File: src/rtl/dds_pkg.sv
// Shared constants and types for the DDS command loader.
// Covers the host command bytes, the acknowledge bytes and the FSM state encoding.
package dds_pkg;

  localparam logic [7:0] CMD_FREQ = 8'h46;
  localparam logic [7:0] CMD_EN   = 8'h45;
  localparam logic [7:0] CMD_DIS  = 8'h44;

  localparam logic [7:0] ACK_OK  = 8'h4B;
  localparam logic [7:0] ACK_BAD = 8'h3F;
  localparam logic [7:0] ACK_TMO = 8'h54;

  typedef enum logic [1:0] {
    ST_IDLE,
    ST_PAYLOAD,
    ST_STROBE,
    ST_ACK
  } state_t;

  // The payload is big-endian, so each new byte shifts in at the bottom.
  function automatic logic [31:0] shift_in(input logic [31:0] word, input logic [7:0] b);
    return {word[23:0], b};
  endfunction

endpackage

File: src/rtl/dds_timeout_ctr.sv
// Saturating up-counter with synchronous clear and a terminal-count flag.
// Serves as the payload inter-byte timeout and as the set-strobe width counter.
module dds_timeout_ctr #(
  parameter int unsigned TC_VALUE = 1
) (
  input  logic clk,
  input  logic rst_n,
  input  logic i_clear,
  input  logic i_inc,
  output logic o_tc
);

  localparam int unsigned W = (TC_VALUE < 1) ? 1 : $clog2(TC_VALUE + 1);

  logic [W-1:0] r_count;
  logic         w_tc;

  assign w_tc = (r_count == W'(TC_VALUE));
  assign o_tc = w_tc;

  // Holds at the terminal count instead of wrapping.
  always_ff @(posedge clk or negedge rst_n) begin
    if (!rst_n) begin
      r_count <= '0;
    end else if (i_clear) begin
      r_count <= '0;
    end else if (i_inc && !w_tc) begin
      r_count <= r_count + W'(1);
    end
  end

endmodule

File: src/rtl/dds_cmd_loader.sv
// Turns the UART byte stream into DDS frequency loads and enable changes.
// It returns a one-byte acknowledge for each command.
module dds_cmd_loader
  import dds_pkg::*;
#(
  parameter int unsigned SET_WIDTH = 4,
  parameter int unsigned TIMEOUT   = 1200000,
  parameter logic [31:0] M_RESET   = 32'h0
) (
  input  logic        clk,
  input  logic        rst_n,
  input  logic [7:0]  rx_data,
  input  logic        rx_valid,
  output logic [7:0]  tx_data,
  output logic        tx_valid,
  input  logic        tx_ready,
  output logic [31:0] m,
  output logic        set,
  output logic        en,
  output logic        overrun
);

  state_t      r_state;
  state_t      w_nextState;
  logic [31:0] r_m;
  logic [31:0] w_nextM;
  logic [31:0] r_shadow;
  logic [31:0] w_nextShadow;
  logic [1:0]  r_byteCnt;
  logic [1:0]  w_nextByteCnt;
  logic        r_en;
  logic        w_nextEn;
  logic        r_set;
  logic        w_nextSet;
  logic [7:0]  r_ackByte;
  logic [7:0]  w_nextAckByte;
  logic        r_overrun;
  logic        w_nextOverrun;
  logic        w_tmoTc;
  logic        w_setTc;

  // Any received byte restarts the inter-byte timeout.
  dds_timeout_ctr #(
    .TC_VALUE(TIMEOUT - 1)
  ) u_tmoCtr (
    .clk    (clk),
    .rst_n  (rst_n),
    .i_clear((r_state != ST_PAYLOAD) || rx_valid),
    .i_inc  (1'b1),
    .o_tc   (w_tmoTc)
  );

  dds_timeout_ctr #(
    .TC_VALUE(SET_WIDTH)
  ) u_setCtr (
    .clk    (clk),
    .rst_n  (rst_n),
    .i_clear(r_state != ST_STROBE),
    .i_inc  (1'b1),
    .o_tc   (w_setTc)
  );

  always_ff @(posedge clk or negedge rst_n) begin
    if (!rst_n) begin
      r_state <= ST_IDLE;
    end else begin
      r_state <= w_nextState;
    end
  end

  always_ff @(posedge clk or negedge rst_n) begin
    if (!rst_n) begin
      r_m       <= M_RESET;
      r_shadow  <= '0;
      r_byteCnt <= '0;
      r_en      <= 1'b0;
      r_set     <= 1'b0;
      r_ackByte <= '0;
      r_overrun <= 1'b0;
    end else begin
      r_m       <= w_nextM;
      r_shadow  <= w_nextShadow;
      r_byteCnt <= w_nextByteCnt;
      r_en      <= w_nextEn;
      r_set     <= w_nextSet;
      r_ackByte <= w_nextAckByte;
      r_overrun <= w_nextOverrun;
    end
  end

  always_comb begin
    w_nextState   = r_state;
    w_nextM       = r_m;
    w_nextShadow  = r_shadow;
    w_nextByteCnt = r_byteCnt;
    w_nextEn      = r_en;
    w_nextSet     = 1'b0;
    w_nextAckByte = r_ackByte;
    w_nextOverrun = 1'b0;
    unique case (r_state)
      ST_IDLE: begin
        if (rx_valid) begin
          unique case (rx_data)
            CMD_FREQ: begin
              w_nextState   = ST_PAYLOAD;
              w_nextByteCnt = 2'd0;
              w_nextShadow  = '0;
            end
            CMD_EN: begin
              w_nextEn      = 1'b1;
              w_nextAckByte = ACK_OK;
              w_nextState   = ST_ACK;
            end
            CMD_DIS: begin
              w_nextEn      = 1'b0;
              w_nextAckByte = ACK_OK;
              w_nextState   = ST_ACK;
            end
            default: begin
              w_nextAckByte = ACK_BAD;
              w_nextState   = ST_ACK;
            end
          endcase
        end
      end
      // The live word only changes once all four bytes are in.
      ST_PAYLOAD: begin
        if (rx_valid) begin
          w_nextShadow = shift_in(r_shadow, rx_data);
          if (r_byteCnt == 2'd3) begin
            w_nextM       = shift_in(r_shadow, rx_data);
            w_nextByteCnt = 2'd0;
            w_nextState   = ST_STROBE;
          end else begin
            w_nextByteCnt = r_byteCnt + 2'd1;
          end
        end else if (w_tmoTc) begin
          w_nextByteCnt = 2'd0;
          w_nextAckByte = ACK_TMO;
          w_nextState   = ST_ACK;
        end
      end
      // The first STROBE cycle only lets m settle, so set rises one cycle later.
      ST_STROBE: begin
        w_nextOverrun = rx_valid;
        if (w_setTc) begin
          w_nextAckByte = ACK_OK;
          w_nextState   = ST_ACK;
        end else begin
          w_nextSet = 1'b1;
        end
      end
      ST_ACK: begin
        w_nextOverrun = rx_valid;
        if (tx_ready) begin
          w_nextState = ST_IDLE;
        end
      end
      default: begin
        w_nextState = ST_IDLE;
      end
    endcase
  end

  assign tx_valid = (r_state == ST_ACK);
  assign tx_data  = (r_state == ST_ACK) ? r_ackByte : 8'h00;
  assign m        = r_m;
  assign set      = r_set;
  assign en       = r_en;
  assign overrun  = r_overrun;

endmodule
File: config.mk
export PLATFORM = ihp-sg13g2
export DESIGN_NAME = dds_cmd_loader
export DESIGN_NICKNAME = d
export VERILOG_FILES = /design/src/rtl/dds_pkg.sv /design/src/rtl/dds_timeout_ctr.sv /design/src/rtl/dds_cmd_loader.sv
export SDC_FILE = /design/constraint.sdc
export NUM_CORES = 1
export LEC_CHECK = 0
export BUFFER_PORTS_ARGS = -buffer_cell sg13g2_buf_2
export CAP_MARGIN = 20
export CORE_MARGIN = 20
export CORE_UTILIZATION = 25
export DETAILED_ROUTE_END_ITERATION = 16
export PLACE_DENSITY = 0.44
export SYNTH_ARGS = -nofsm -noshare
export SYNTH_HDL_FRONTEND = slang
export SYNTH_SLANG_ARGS = --single-unit
File: constraint.sdc
create_clock -name clk -period 2.6 [get_ports clk]
set_input_delay 0.13 -clock clk [delete_from_list [all_inputs] [get_ports clk]]
set_output_delay 0.13 -clock clk [all_outputs]
set_load 0.02 [all_outputs]
==> impl_metrics.json, run 1 <==
{
  "ys.flop_type": "dfrbpq_1",
  "grt_usage": 0.03991,
  "die_area_mm2": 0.04387,
  "rsz0062_at_grt": "no",
  "crit_start": "u_tmoCtr.r_count[7]$_DFFE_PN0P_",
  "cts_repair_resize_count": 0,
  "power_w": 0.004881,
  "postCtsSetupBuffers": 0,
  "violations": "max-fanout violations",
  "worstReg2RegStart": "u_tmoCtr.r_count[7]$_DFFE_PN0P_",
  "clockRootBuffer": "buf_8",
  "drt_wl_total_um": 12550,
  "hold_violations": 0,
  "period_needed_ns": 1.411,
  "first_global_vias": 2920,
  "p_sw_w": 0.001054,
  "max-slew-margin-rel": 0.8275,
  "fanout_violations": 1,
  "first_pass_iters": 4,
  "cts_tree": "built",
  "fin_tns_setup_ns": 0,
  "area_delta_synth_final_pct": 17.95,
  "intPower_w": 0.003826,
  "hold_buffers": 0,
  "grt_first_pass_wirelength_um": 19710,
  "insertion_delay_ns": 0.30,
  "crit_top_cell": "nor2_1",
  "ys_seq_elements": 91,
  "combPwrFrac": 0.170,
  "yosys.area.top_type_share": 0.6212,
  "outcome": "finished with violations",
  "setup_viol": 0,
  "drt_drc_violations_left": 0,
  "nets": 440,
  "hold_path_startpoint": "rx_valid",
  "die_h_um": 209.4,
  "ys_warn_count": 1,
  "grt_antenna_before_repair": 0,
  "overflow": 0,
  "worstSetupEndpointType": "flop",
  "synth_area_mm2": 0.007178,
  "synth.net_count": 357,
  "pwr-share-seq": 0.553,
  "vias_per_cell": 6.179,
  "ioPinCount": 56,
  "grt_max_degree": 17,
  "cp.required_ns": 2.75,
  "placeableCoreArea_mm2": 0.02810,
  "max_clock_freq_mhz": 708.9,
  "rows": 44,
  "cts_sinks": 91,
  "synth_area_leaders": "dfrbpq_1 62%, mux2_1 9.4%, a22oi_1 3.9%",
  "syn_avg_cell_area_um2": 20.81,
  "htreeDepth": 4,
  "ir_drop_mv": 7.898,
  "netlist_instances": 345,
  "port_buffers": 54,
  "skew_ns": 0.003392,
  "worstPathArrival_ns": 1.56,
  "first_iter_violations": 99,
  "swShare": 0.2159,
  "worstMarginPinSlew_ns": 0.4326,
  "final_max_slew_viol_count": 0,
  "ys_seq_area_frac": 0.6212,
  "cpMaxStageDelayCell": "nor3_1",
  "p_per_area_mw_per_mm2": 576.5,
  "maxCapViolations": 0,
  "clockBufferDepth": 2,
  "p_leak_nw": 1276,
  "synth.top_cells.by_count": "91 x dfrbpq_1, 37 x mux2_1, 33 x inv_1",
  "hpwl_um": 9634,
  "taps": 0,
  "insertedDiodeCount": 0,
  "yosysUniqueCellTypes": 32,
  "finalCritPeriodShare": 0.5425,
  "cp_cell_sequence": "nor2_1, nand4_1, nor3_1, nor2_1, a221oi_1",
  "yosysTopAreaCell": "dfrbpq_1",
  "initial_utilization": 0.2554,
  "clk_pin_slew_ns": 0.03,
  "die_width_um": 209.4,
  "critPathLaunchType": "flop",
  "worst-path-max-fanout": 6,
  "hold_path.class": "input port to flop",
  "ant_nets": 0,
  "yosysMostFrequentCell": "dfrbpq_1",
  "cts_made_buffers": 17,
  "fill_cells": 1823,
  "crit_type": "flop to flop",
  "clockPowerShare": 0.277,
  "vias": 2663,
  "drive_gt1_frac": 0.1740,
  "gpl.final_weighted_congestion": 0.5125,
  "critPathMaxStageDelay_ns": 0.35,
  "post_drt_wl_per_cell_um": 29.13
}
## worst max-delay path: cells and delay by family (launching register included)
family | cells | cell delay, ns
flip-flops | 1 | 0.23
AO/OA/AOI/OAI | 1 | 0.17
AND/OR/NAND/NOR | 4 | 0.87
## flip-flops by register name, indices dropped and copies added (netlist names), 2 cells and up
| signal | count |
|---|---|
| r_byteCnt | 2 |
| u_setCtr.r_count | 3 |
| r_shadow | 24 |
| u_tmoCtr.r_count | 21 |
| r_state | 2 |
| r_ackByte | 4 |
| m | 32 |
## area by class of cell
type | count | area, um^2 | share of cell area
inverter | 33 | 179.6 | 0.02122
clock inverter | 5 | 27.22 | 0.003215
timing repair buffer | 82 | 694.9 | 0.08208
clock buffer | 17 | 749.3 | 0.08851
tie | 1 | 7.258 | 0.0008573
sequential | 91 | 4458 | 0.5266
multi-input combinational | 202 | 2350 | 0.2775
## worst paths after layout
check | to | slack [ns] | depth (start not counted)
worst max-delay path | u_tmoCtr.r_count[8]$_DFFE_PN0P_ | 1.19 | 5
worst min-delay path | overrun$_DFF_PN0_ | 0.03 | 2
worst max register to register | u_tmoCtr.r_count[8]$_DFFE_PN0P_ | 1.19 | 5
worst min register to register | r_shadow[16]$_DFFE_PN0P_ | 0.30 | 2
max in group asynchronous | m[19]$_DFFE_PN0P_ | 1.78 | 4
min in group asynchronous | m[31]$_DFFE_PN0P_ | 0.06 | 1
## power by group through the flow
stage               clock network (W)  logic [W]  registers (W)
floorplan                           0   0.000431        0.00278
global placement                    0   0.000845        0.00272
detailed placement                  0   0.000847        0.00273
CTS                           0.00138   0.000853        0.00271
global route                  0.00144   0.000922        0.00275
finish                        0.00135   0.000829        0.00270
## cell usage in the layout, fill, tap and decap left out
cell      netlist  routed
buf_16          0      16
xor2_1         10      10
nor2b_1         5       5
o21ai_1        11      11
nor2_1         24      24
nand3_1         5       5
and3_1          4       4
a221oi_1        3       3
buf_8           3       1
mux2_1         37      37
and2_1         13      13
inv_1          33      38
buf_1          13      27
nand4_1        10      10
nor4_2          1       1
or2_1           3       3
xnor2_1         5       5
and4_1          4       4
tielo           1       1
nor4_1          1       1
a21oi_1        10      10
nand2b_1        1       1
or4_1           1       1
a22oi_1        26      26
nand3b_1        3       3
nand2_1        16      16
buf_2           2      55
nor3_2          1       1
a21o_1          2       2
or3_1           1       1
a21oi_2         1       1
dfrbpq_1       91      91
nor3_1          4       4
## logic make-up (layout without fill, tap and decap cells)
| kind of cell | Yosys count | after routing | share of synthesized area |
|---|---|---|---|
| and+or+nand+nor | 97 | 97 | 0.1259 |
| DFF | 91 | 91 | 0.6212 |
| AOI/OAI and AO/OA | 53 | 53 | 0.07748 |
| buffers and inverters | 51 | 137 | 0.05056 |
| muxes | 37 | 37 | 0.09354 |
| xor gates and xnor gates | 15 | 15 | 0.03034 |
| other | 1 | 1 | 0.001011 |
## metal layers
layer / part of all wire / vias up / routed length (um) / track usage
Metal1: - / 1431 / - / -
Metal2: 0.52 / 1216 / 6482 / 0.09313
Metal3: 0.48 / 16 / 6004 / 0.06894
Metal4: 0.0052 / 0 / 65 / 0
Metal5: 0 / - / 0 / 0
## per-stage QoR
stage / util / setup slack [ns] / hold slack, ns / area (um^2) / std cells
final: 0.3013 / 1.189 / 0.02800 / 8466 / 431
after global routing: 0.3013 / 1.055 / 0.02065 / 8466 / 431
after CTS: 0.3013 / 1.181 / 0.01769 / 8466 / 431
after detailed placement: 0.2736 / 1.177 / 0.2926 / 7689 / 409
after global placement: 0.2736 / 1.183 / 0.2889 / 7689 / 409
after floorplan: - / 1.405 / 0.2213 / 7178 / 345
Note: power is estimated with default switching activity, not from simulation.
==> inputs of run 2 (changes only) <==
--- a/config.mk
+++ b/config.mk
@@ -5,12 +5,13 @@
 export SDC_FILE = /design/constraint.sdc
 export NUM_CORES = 1
 export LEC_CHECK = 0
+export ABC_AREA = 1
 export BUFFER_PORTS_ARGS = -buffer_cell sg13g2_buf_2
 export CAP_MARGIN = 20
 export CORE_MARGIN = 20
 export CORE_UTILIZATION = 25
 export DETAILED_ROUTE_END_ITERATION = 16
-export PLACE_DENSITY = 0.44
+export PLACE_DENSITY = 0.45
 export SYNTH_ARGS = -nofsm -noshare
 export SYNTH_HDL_FRONTEND = slang
 export SYNTH_SLANG_ARGS = --single-unit
==> constraint.sdc (replaced) <==
create_clock -name clk -period 1.15 [get_ports clk]
set_input_delay 0.0575 -clock clk [delete_from_list [all_inputs] [get_ports clk]]
set_output_delay 0.0575 -clock clk [all_outputs]
set_load 0.02 [all_outputs]
==> run 2 against run 1 <==
  * Power is 150% higher
  * Design area up 15%
  * Largest power group unchanged
  * Die area fell by 1.1%
  * The flow finishes with violations (max-fanout violations, negative setup slack)
  * Cell count rose by 42%
  * Largest cell class unchanged
  * Sequential power is 130% higher
  * Clock skew decreased by 0.00078 ns
==> impl_metrics.json, run 2 <==
{
  "insertion_delay_ns": 0.30,
  "synth.net_count": 434,
  "swShare": 0.2416,
  "max_clock_freq_mhz": 706.5,
  "critical-path-top-delay-family": "simple AND/OR/NAND/NOR gates",
  "drt_wl_total_um": 14330,
  "p_leak_nw": 1155,
  "critPathMaxStageDelay_ns": 0.18,
  "cp.required_ns": 1.32,
  "period_needed_ns": 1.415,
  "wl_metal3_um": 6384,
  "ant_nets": 0,
  "grt_max_degree": 17,
  "final_max_slew_viol_count": 0,
  "initial_utilization": 0.2594,
  "grt_first_pass_wirelength_um": 22570,
  "layout.cells.most_common": "dfrbpq_1",
  "path_buf_inv": 2,
  "ys_warn_count": 1,
  "nets": 619,
  "cts_made_buffers": 17,
  "hold_violations": 0,
  "insertedDiodeCount": 0,
  "ys_seq_area_frac": 0.6294,
  "intPower_w": 0.009113,
  "worstSetupEndpointType": "flop",
  "taps": 0,
  "die_h_um": 208.3,
  "clockPowerShare": 0.254,
  "die_area_mm2": 0.04340,
  "pwr-share-seq": 0.515,
  "htreeDepth": 4,
  "hold_path.class": "input port to async pin",
  "worstPathArrival_ns": 1.58,
  "ys_seq_elements": 91,
  "synth_area_mm2": 0.007083,
  "yosysTopAreaCell": "dfrbpq_1",
  "layout_setup_ws_ns": -0.2654,
  "synth_area_leaders": "dfrbpq_1 63%, nor2_1 6.8%, nand2_1 5.2%",
  "ioPinCount": 56,
  "yosys.area.top_type_share": 0.6294,
  "cp_cell_sequence": "nand3_1, nor3_2, nand4_1, nor3_2, nand4_1, nor3_2, buf_2, buf_1, nor2_1, nor3_1",
  "combPwrFrac": 0.231,
  "port_buffers": 54,
  "overflow": 0,
  "worstMarginPinSlew_ns": 0.2260,
  "worst-path-max-fanout": 3,
  "drive_gt1_frac": 0.2574,
  "grt_usage": 0.04632,
  "grt_antenna_before_repair": 0,
  "fin_cells": 610,
  "setup_viol": 26,
  "die_width_um": 208.3,
  "finalCritPeriodShare": 1.231,
  "first_global_vias": 3599,
  "clockBufferDepth": 2,
  "max-slew-margin-rel": 0.9099,
  "violations": "max-fanout violations, negative setup slack",
  "area_delta_synth_final_pct": 37.09,
  "routedLengthmetal2_um": 7850,
  "gpl.final_weighted_congestion": 0.4958,
  "clk_pin_slew_ns": 0.03,
  "drt_drc_violations_left": 0,
  "netlist_instances": 422,
  "p_sw_w": 0.002903,
  "largest_reg_flops": 32,
  "hpwl_um": 10830,
  "post_drt_wl_per_cell_um": 23.49,
  "clockRootBuffer": "buf_8",
  "outcome": "finished with violations",
  "crit_type": "flop to flop",
  "yosysUniqueCellTypes": 22,
  "wl_metal4_um": 92,
  "fill_cells": 1791,
  "cpMaxStageDelayCell": "dfrbpq_2",
  "first_pass_iters": 4,
  "vias": 3257,
  "mostFrequentLayoutCells": "87 x dfrbpq_1, 84 x buf_1, 73 x buf_2, 61 x inv_1, 55 x nor2_1",
  "ys.flop_type": "dfrbpq_1",
  "maxCapViolations": 0,
  "fanout_violations": 1,
  "placeableCoreArea_mm2": 0.02731,
  "cts_sinks": 91,
  "vias_per_cell": 5.339,
  "ir_drop_mv": 17.49,
  "skew_ns": 0.002616,
  "crit_top_cell": "nor3_2",
  "first_iter_violations": 116,
  "synth.top_cells.by_count": "91 x dfrbpq_1, 66 x nor2_1, 64 x inv_1",
  "yosysMostFrequentCell": "dfrbpq_1",
  "critPathLaunchType": "flop",
  "rows": 43,
  "syn_avg_cell_area_um2": 16.79,
  "cts_tree": "built",
  "rsz0062_at_grt": "yes",
  "power_w": 0.01202,
  "p_per_area_mw_per_mm2": 1237,
  "placedCellCount": 558
}
==> run 2: cell type report <==
class,instances,area [um^2],share of cell area
sequential,91,4465,0.4598
multi-input combinational,249,2302,0.2371
timing repair buffer,183,1793,0.1846
clock buffer,17,749.3,0.07717
inverter,64,366.5,0.03774
clock inverter,5,27.22,0.002803
tie,1,7.258,0.0007474
==> run 2: per-layer routing <==
metal | vias to the layer above | track usage | part of all wire
Metal5 | - | 0 | 0
Metal4 | 0 | 0 | 0.0064
Metal1 | 1799 | - | -
Metal2 | 1439 | 0.1121 | 0.55
Metal3 | 19 | 0.07677 | 0.45
==> run 2: cells by family (layout without fill, tap and decap cells) <==
family	count (synthesis)	after routing	synth area share
xor gates and xnor gates	1	1	0.002049
buffers and inverters	81	269	0.06660
DFF	91	91	0.6294
AOI/OAI and AO/OA	78	78	0.1007
muxes	4	4	0.01025
and+or+nand+nor	166	166	0.1901
other	1	1	0.001025
==> run 2: what timing repair did <==
action / in CTS / in global routing
resized for setup: 18 / 34
hold endpoints to repair: 17 / 2
setup buffers: 32 / 17
endpoints found under the setup margin: 62 / 89
pin swaps: 10 / 13
gates cloned: 0 / 0
hold buffers: 9 / 1
==> run 2: through the flow <==
step / util / worst slack [ns] / hold slack [ns] / instance area [um^2] / TNS [ns]
2_1_floorplan: - / -0.3990 / 0.1406 / 7152 / -1.757
3_3_place_gp: 0.3092 / -0.2395 / 0.2449 / 8442 / -3.178
3_5_place_dp: 0.3092 / -0.2755 / 0.2432 / 8442 / -3.910
4_1_cts: 0.3478 / -0.2704 / 0.03124 / 9497 / -4.820
5_1_grt: 0.3556 / -0.4215 / 0.02311 / 9711 / -7.913
6_report: 0.3556 / -0.2654 / 0.02841 / 9711 / -3.312
==> run 2: path summary, 6_finish.rpt <==
| path | startpoint | cells past startpoint | endpoint | slack, ns |
|---|---|---|---|---|
| setup / recovery | u_tmoCtr.r_count[0]$_DFFE_PN0P_ | 10 | u_tmoCtr.r_count[18]$_DFFE_PN0P_ | -0.27 |
| max in group asynchronous | rst_n | 3 | r_shadow[6]$_DFFE_PN0P_ | 0.73 |
| setup reg to reg | u_tmoCtr.r_count[0]$_DFFE_PN0P_ | 10 | u_tmoCtr.r_count[18]$_DFFE_PN0P_ | -0.27 |
| hold / removal | rst_n | 1 | m[1]$_DFFE_PN0P_ | 0.03 |
| min in group clk | tx_ready | 5 | r_state[1]$_DFFE_PN0P_ | 0.08 |
| hold reg to reg | u_setCtr.r_count[0]$_DFFE_PN0P_ | 1 | u_setCtr.r_count[0]$_DFFE_PN0P_ | 0.27 |
==> run 2: power groups by stage <==
stage	Sequential, W	Clock [W]	Combinational [W]
floorplan	0.00647	0	0.00113
CTS	0.00620	0.00313	0.00277
finish	0.00619	0.00305	0.00278
global placement	0.00621	0	0.00268
global route	0.00627	0.00324	0.00313
detailed placement	0.00623	0	0.00270
==> run 2: worst register-to-register path, stage by stage, from the launching register on <==
cell	delay, ns
dfrbpq_2	0.18
nand3_1	0.11
nor3_2	0.11
nand4_1	0.16
nor3_2	0.12
nand4_1	0.15
nor3_2	0.14
buf_2	0.12
buf_1	0.07
nor2_1	0.04
nor3_1	0.09
==> inputs of run 3 (changes only) <==
--- a/config.mk
+++ b/config.mk
@@ -8,6 +8,7 @@
 export ABC_AREA = 1
 export BUFFER_PORTS_ARGS = -buffer_cell sg13g2_buf_2
 export CAP_MARGIN = 20
+export CORE_ASPECT_RATIO = 0.75
 export CORE_MARGIN = 20
 export CORE_UTILIZATION = 25
 export DETAILED_ROUTE_END_ITERATION = 16
==> run 3 against run 2 <==
  * The run still ends with max-fanout violations, negative setup slack unresolved
  * Largest cell class unchanged
  * Sequential power hardly changed
  * Critical path type unchanged
  * Largest power group unchanged
  * Hold slack worse by 0.021 ns
  * Die area is 0.32% higher
  * Design area is 0.26% higher
  * Wire length is 2.4% higher
==> impl_metrics.json, run 3 (same netlist as run 2, synthesis figures left out) <==
{
  "outcome": "finished with violations",
  "violations": "max-fanout violations, negative setup slack",
  "vias_per_cell": 5.247,
  "first_global_vias": 3560,
  "area_delta_synth_final_pct": 37.45,
  "setup_viol": 27,
  "grt_first_pass_wirelength_um": 22720,
  "ant_nets": 0,
  "die_h_um": 185.8,
  "skew_ns": 0.01022,
  "cpMaxStageDelayCell": "dfrbpq_2",
  "ir_drop_mv": 14.90,
  "hpwl_um": 11150,
  "placed_area_mm2": 0.008386,
  "ioPinCount": 56,
  "cp.required_ns": 1.32,
  "insertion_delay_ns": 0.30,
  "drt_wl_total_um": 14670,
  "critPathLaunchType": "flop",
  "whs_path_depth": 4,
  "p_leak_nw": 1145,
  "max_clock_freq_mhz": 677.3,
  "crit_cells": 9,
  "worstMarginPinSlew_ns": 0.2380,
  "taps": 0,
  "placedCellCount": 560,
  "largest_reg_flops": 32,
  "final_area_mm2": 0.009736,
  "drive_gt1_frac": 0.2710,
  "rsz0062_at_grt": "yes",
  "grt_usage": 0.04626,
  "grt_max_degree": 17,
  "mostFrequentLayoutCells": "93 x buf_1, 88 x dfrbpq_1, 81 x buf_2, 59 x inv_1, 55 x nor2_1",
  "post_drt_wl_per_cell_um": 23.67,
  "worstSetupEndpointType": "flop",
  "maxCapViolations": 0,
  "cts_made_buffers": 17,
  "fin_cells": 620,
  "fanout_violations": 1,
  "clockRootBuffer": "buf_8",
  "htreeDepth": 4,
  "die_area_mm2": 0.04354,
  "path_buf_inv": 0,
  "cts_sinks": 91,
  "placeableCoreArea_mm2": 0.02712,
  "p_per_area_mw_per_mm2": 1247,
  "drt_drc_violations_left": 0,
  "worstPathArrival_ns": 1.65,
  "initial_utilization": 0.2612,
  "first_pass_iters": 4,
  "layout_setup_ws_ns": -0.3265,
  "gpl.final_weighted_congestion": 0.4762,
  "critical-path-top-delay-family": "simple AND/OR/NAND/NOR gates",
  "ff2ff_path_depth": 9,
  "hold-worst-slack_ns": 0.007039,
  "port_buffers": 54,
  "vias": 3253,
  "max-slew-margin-rel": 0.9051,
  "layout.cells.most_common": "buf_1",
  "critPathMaxStageDelay_ns": 0.18,
  "insertedDiodeCount": 0,
  "hold_violations": 0,
  "clockBufferDepth": 2,
  "grt_antenna_before_repair": 0,
  "hold_path.class": "input port to flop",
  "cts_tree": "built",
  "crit_type": "flop to flop",
  "worst-path-max-fanout": 5,
  "period_needed_ns": 1.476,
  "cp_cell_sequence": "nand3_1, nor3_2, nand4_1, nor3_2, nand4_1, nor3_2, nand3_1, nand2b_2, nor2b_2",
  "final_max_slew_viol_count": 0,
  "crit_top_cell": "nor3_2",
  "finalCritPeriodShare": 1.284,
  "die_width_um": 234.4,
  "rows": 37,
  "overflow": 0,
  "first_iter_violations": 83,
  "nets": 619,
  "clk_pin_slew_ns": 0.03
}
## run 3: cell type report
cell class	count	area (um^2)
Clock buffer	27	821.9
Clock inverter	5	27.22
Fill cell	1751	17390
Inverter	64	377.4
Multi-Input combinational cell	249	2333
Sequential cell	91	4463
Tie cell	1	7.258
Timing Repair Buffer	183	1706
## run 3: path summary, 6_finish.rpt
path | startpoint | to | slack (ns)
worst max-delay path | u_tmoCtr.r_count[0]$_DFFE_PN0P_ | u_tmoCtr.r_count[20]$_DFFE_PN0P_ | -0.33
worst min-delay path | rx_data[6] | r_shadow[6]$_DFFE_PN0P_ | 0.007
worst max register to register | u_tmoCtr.r_count[0]$_DFFE_PN0P_ | u_tmoCtr.r_count[20]$_DFFE_PN0P_ | -0.33
worst min register to register | u_setCtr.r_count[0]$_DFFE_PN0P_ | u_setCtr.r_count[0]$_DFFE_PN0P_ | 0.26
max in group asynchronous | rst_n | m[21]$_DFFE_PN0P_ | 0.72
min in group asynchronous | rst_n | m[6]$_DFFE_PN0P_ | 0.04
## run 3: per-layer routing
| metal | vias to the layer above | wire (um) | global-route usage |
|---|---|---|---|
| Metal1 | 1811 | - | - |
| Metal2 | 1430 | 7644 | 0.1076 |
| Metal3 | 12 | 6981 | 0.08046 |
| Metal4 | 0 | 48 | 0 |
| Metal5 | - | 0 | 0 |
## run 3: worst register-to-register path, delay by kind of cell, from the launching register on
kind,cells,stage delay [ns]
flip-flops,1,0.18
AND/OR/NAND/NOR,9,1.18
## run 3: through the flow
stage	setup WS (ns)	total power, W	setup TNS [ns]	utilization
final	-0.3265	0.01214	-4.296	0.3590
after global routing	-0.5335	0.01275	-8.846	0.3590
after CTS	-0.3219	0.01213	-8.530	0.3491
after detailed placement	-0.3104	0.008848	-5.901	0.3092
after global placement	-0.2584	0.008839	-5.601	0.3092
after floorplan	-0.3990	0.007603	-1.757	-
## run 3: power by group
group / total [W] / switching [W] / internal [W]
clock: 0.00320 / 0.00101 / 0.00219
sequential: 0.00617 / 0.000345 / 0.00583
combinational: 0.00277 / 0.00162 / 0.00116
## run 3: what timing repair did
action | 4_1_cts | 5_1_grt
gates resized for setup | 19 | 48
endpoints found under the setup margin | 51 | 88
endpoints found under the hold margin | 8 | 1
pin swaps | 10 | 18
cloned | 0 | 0
setup buffers | 34 | 20
hold buffers | 6 | 1
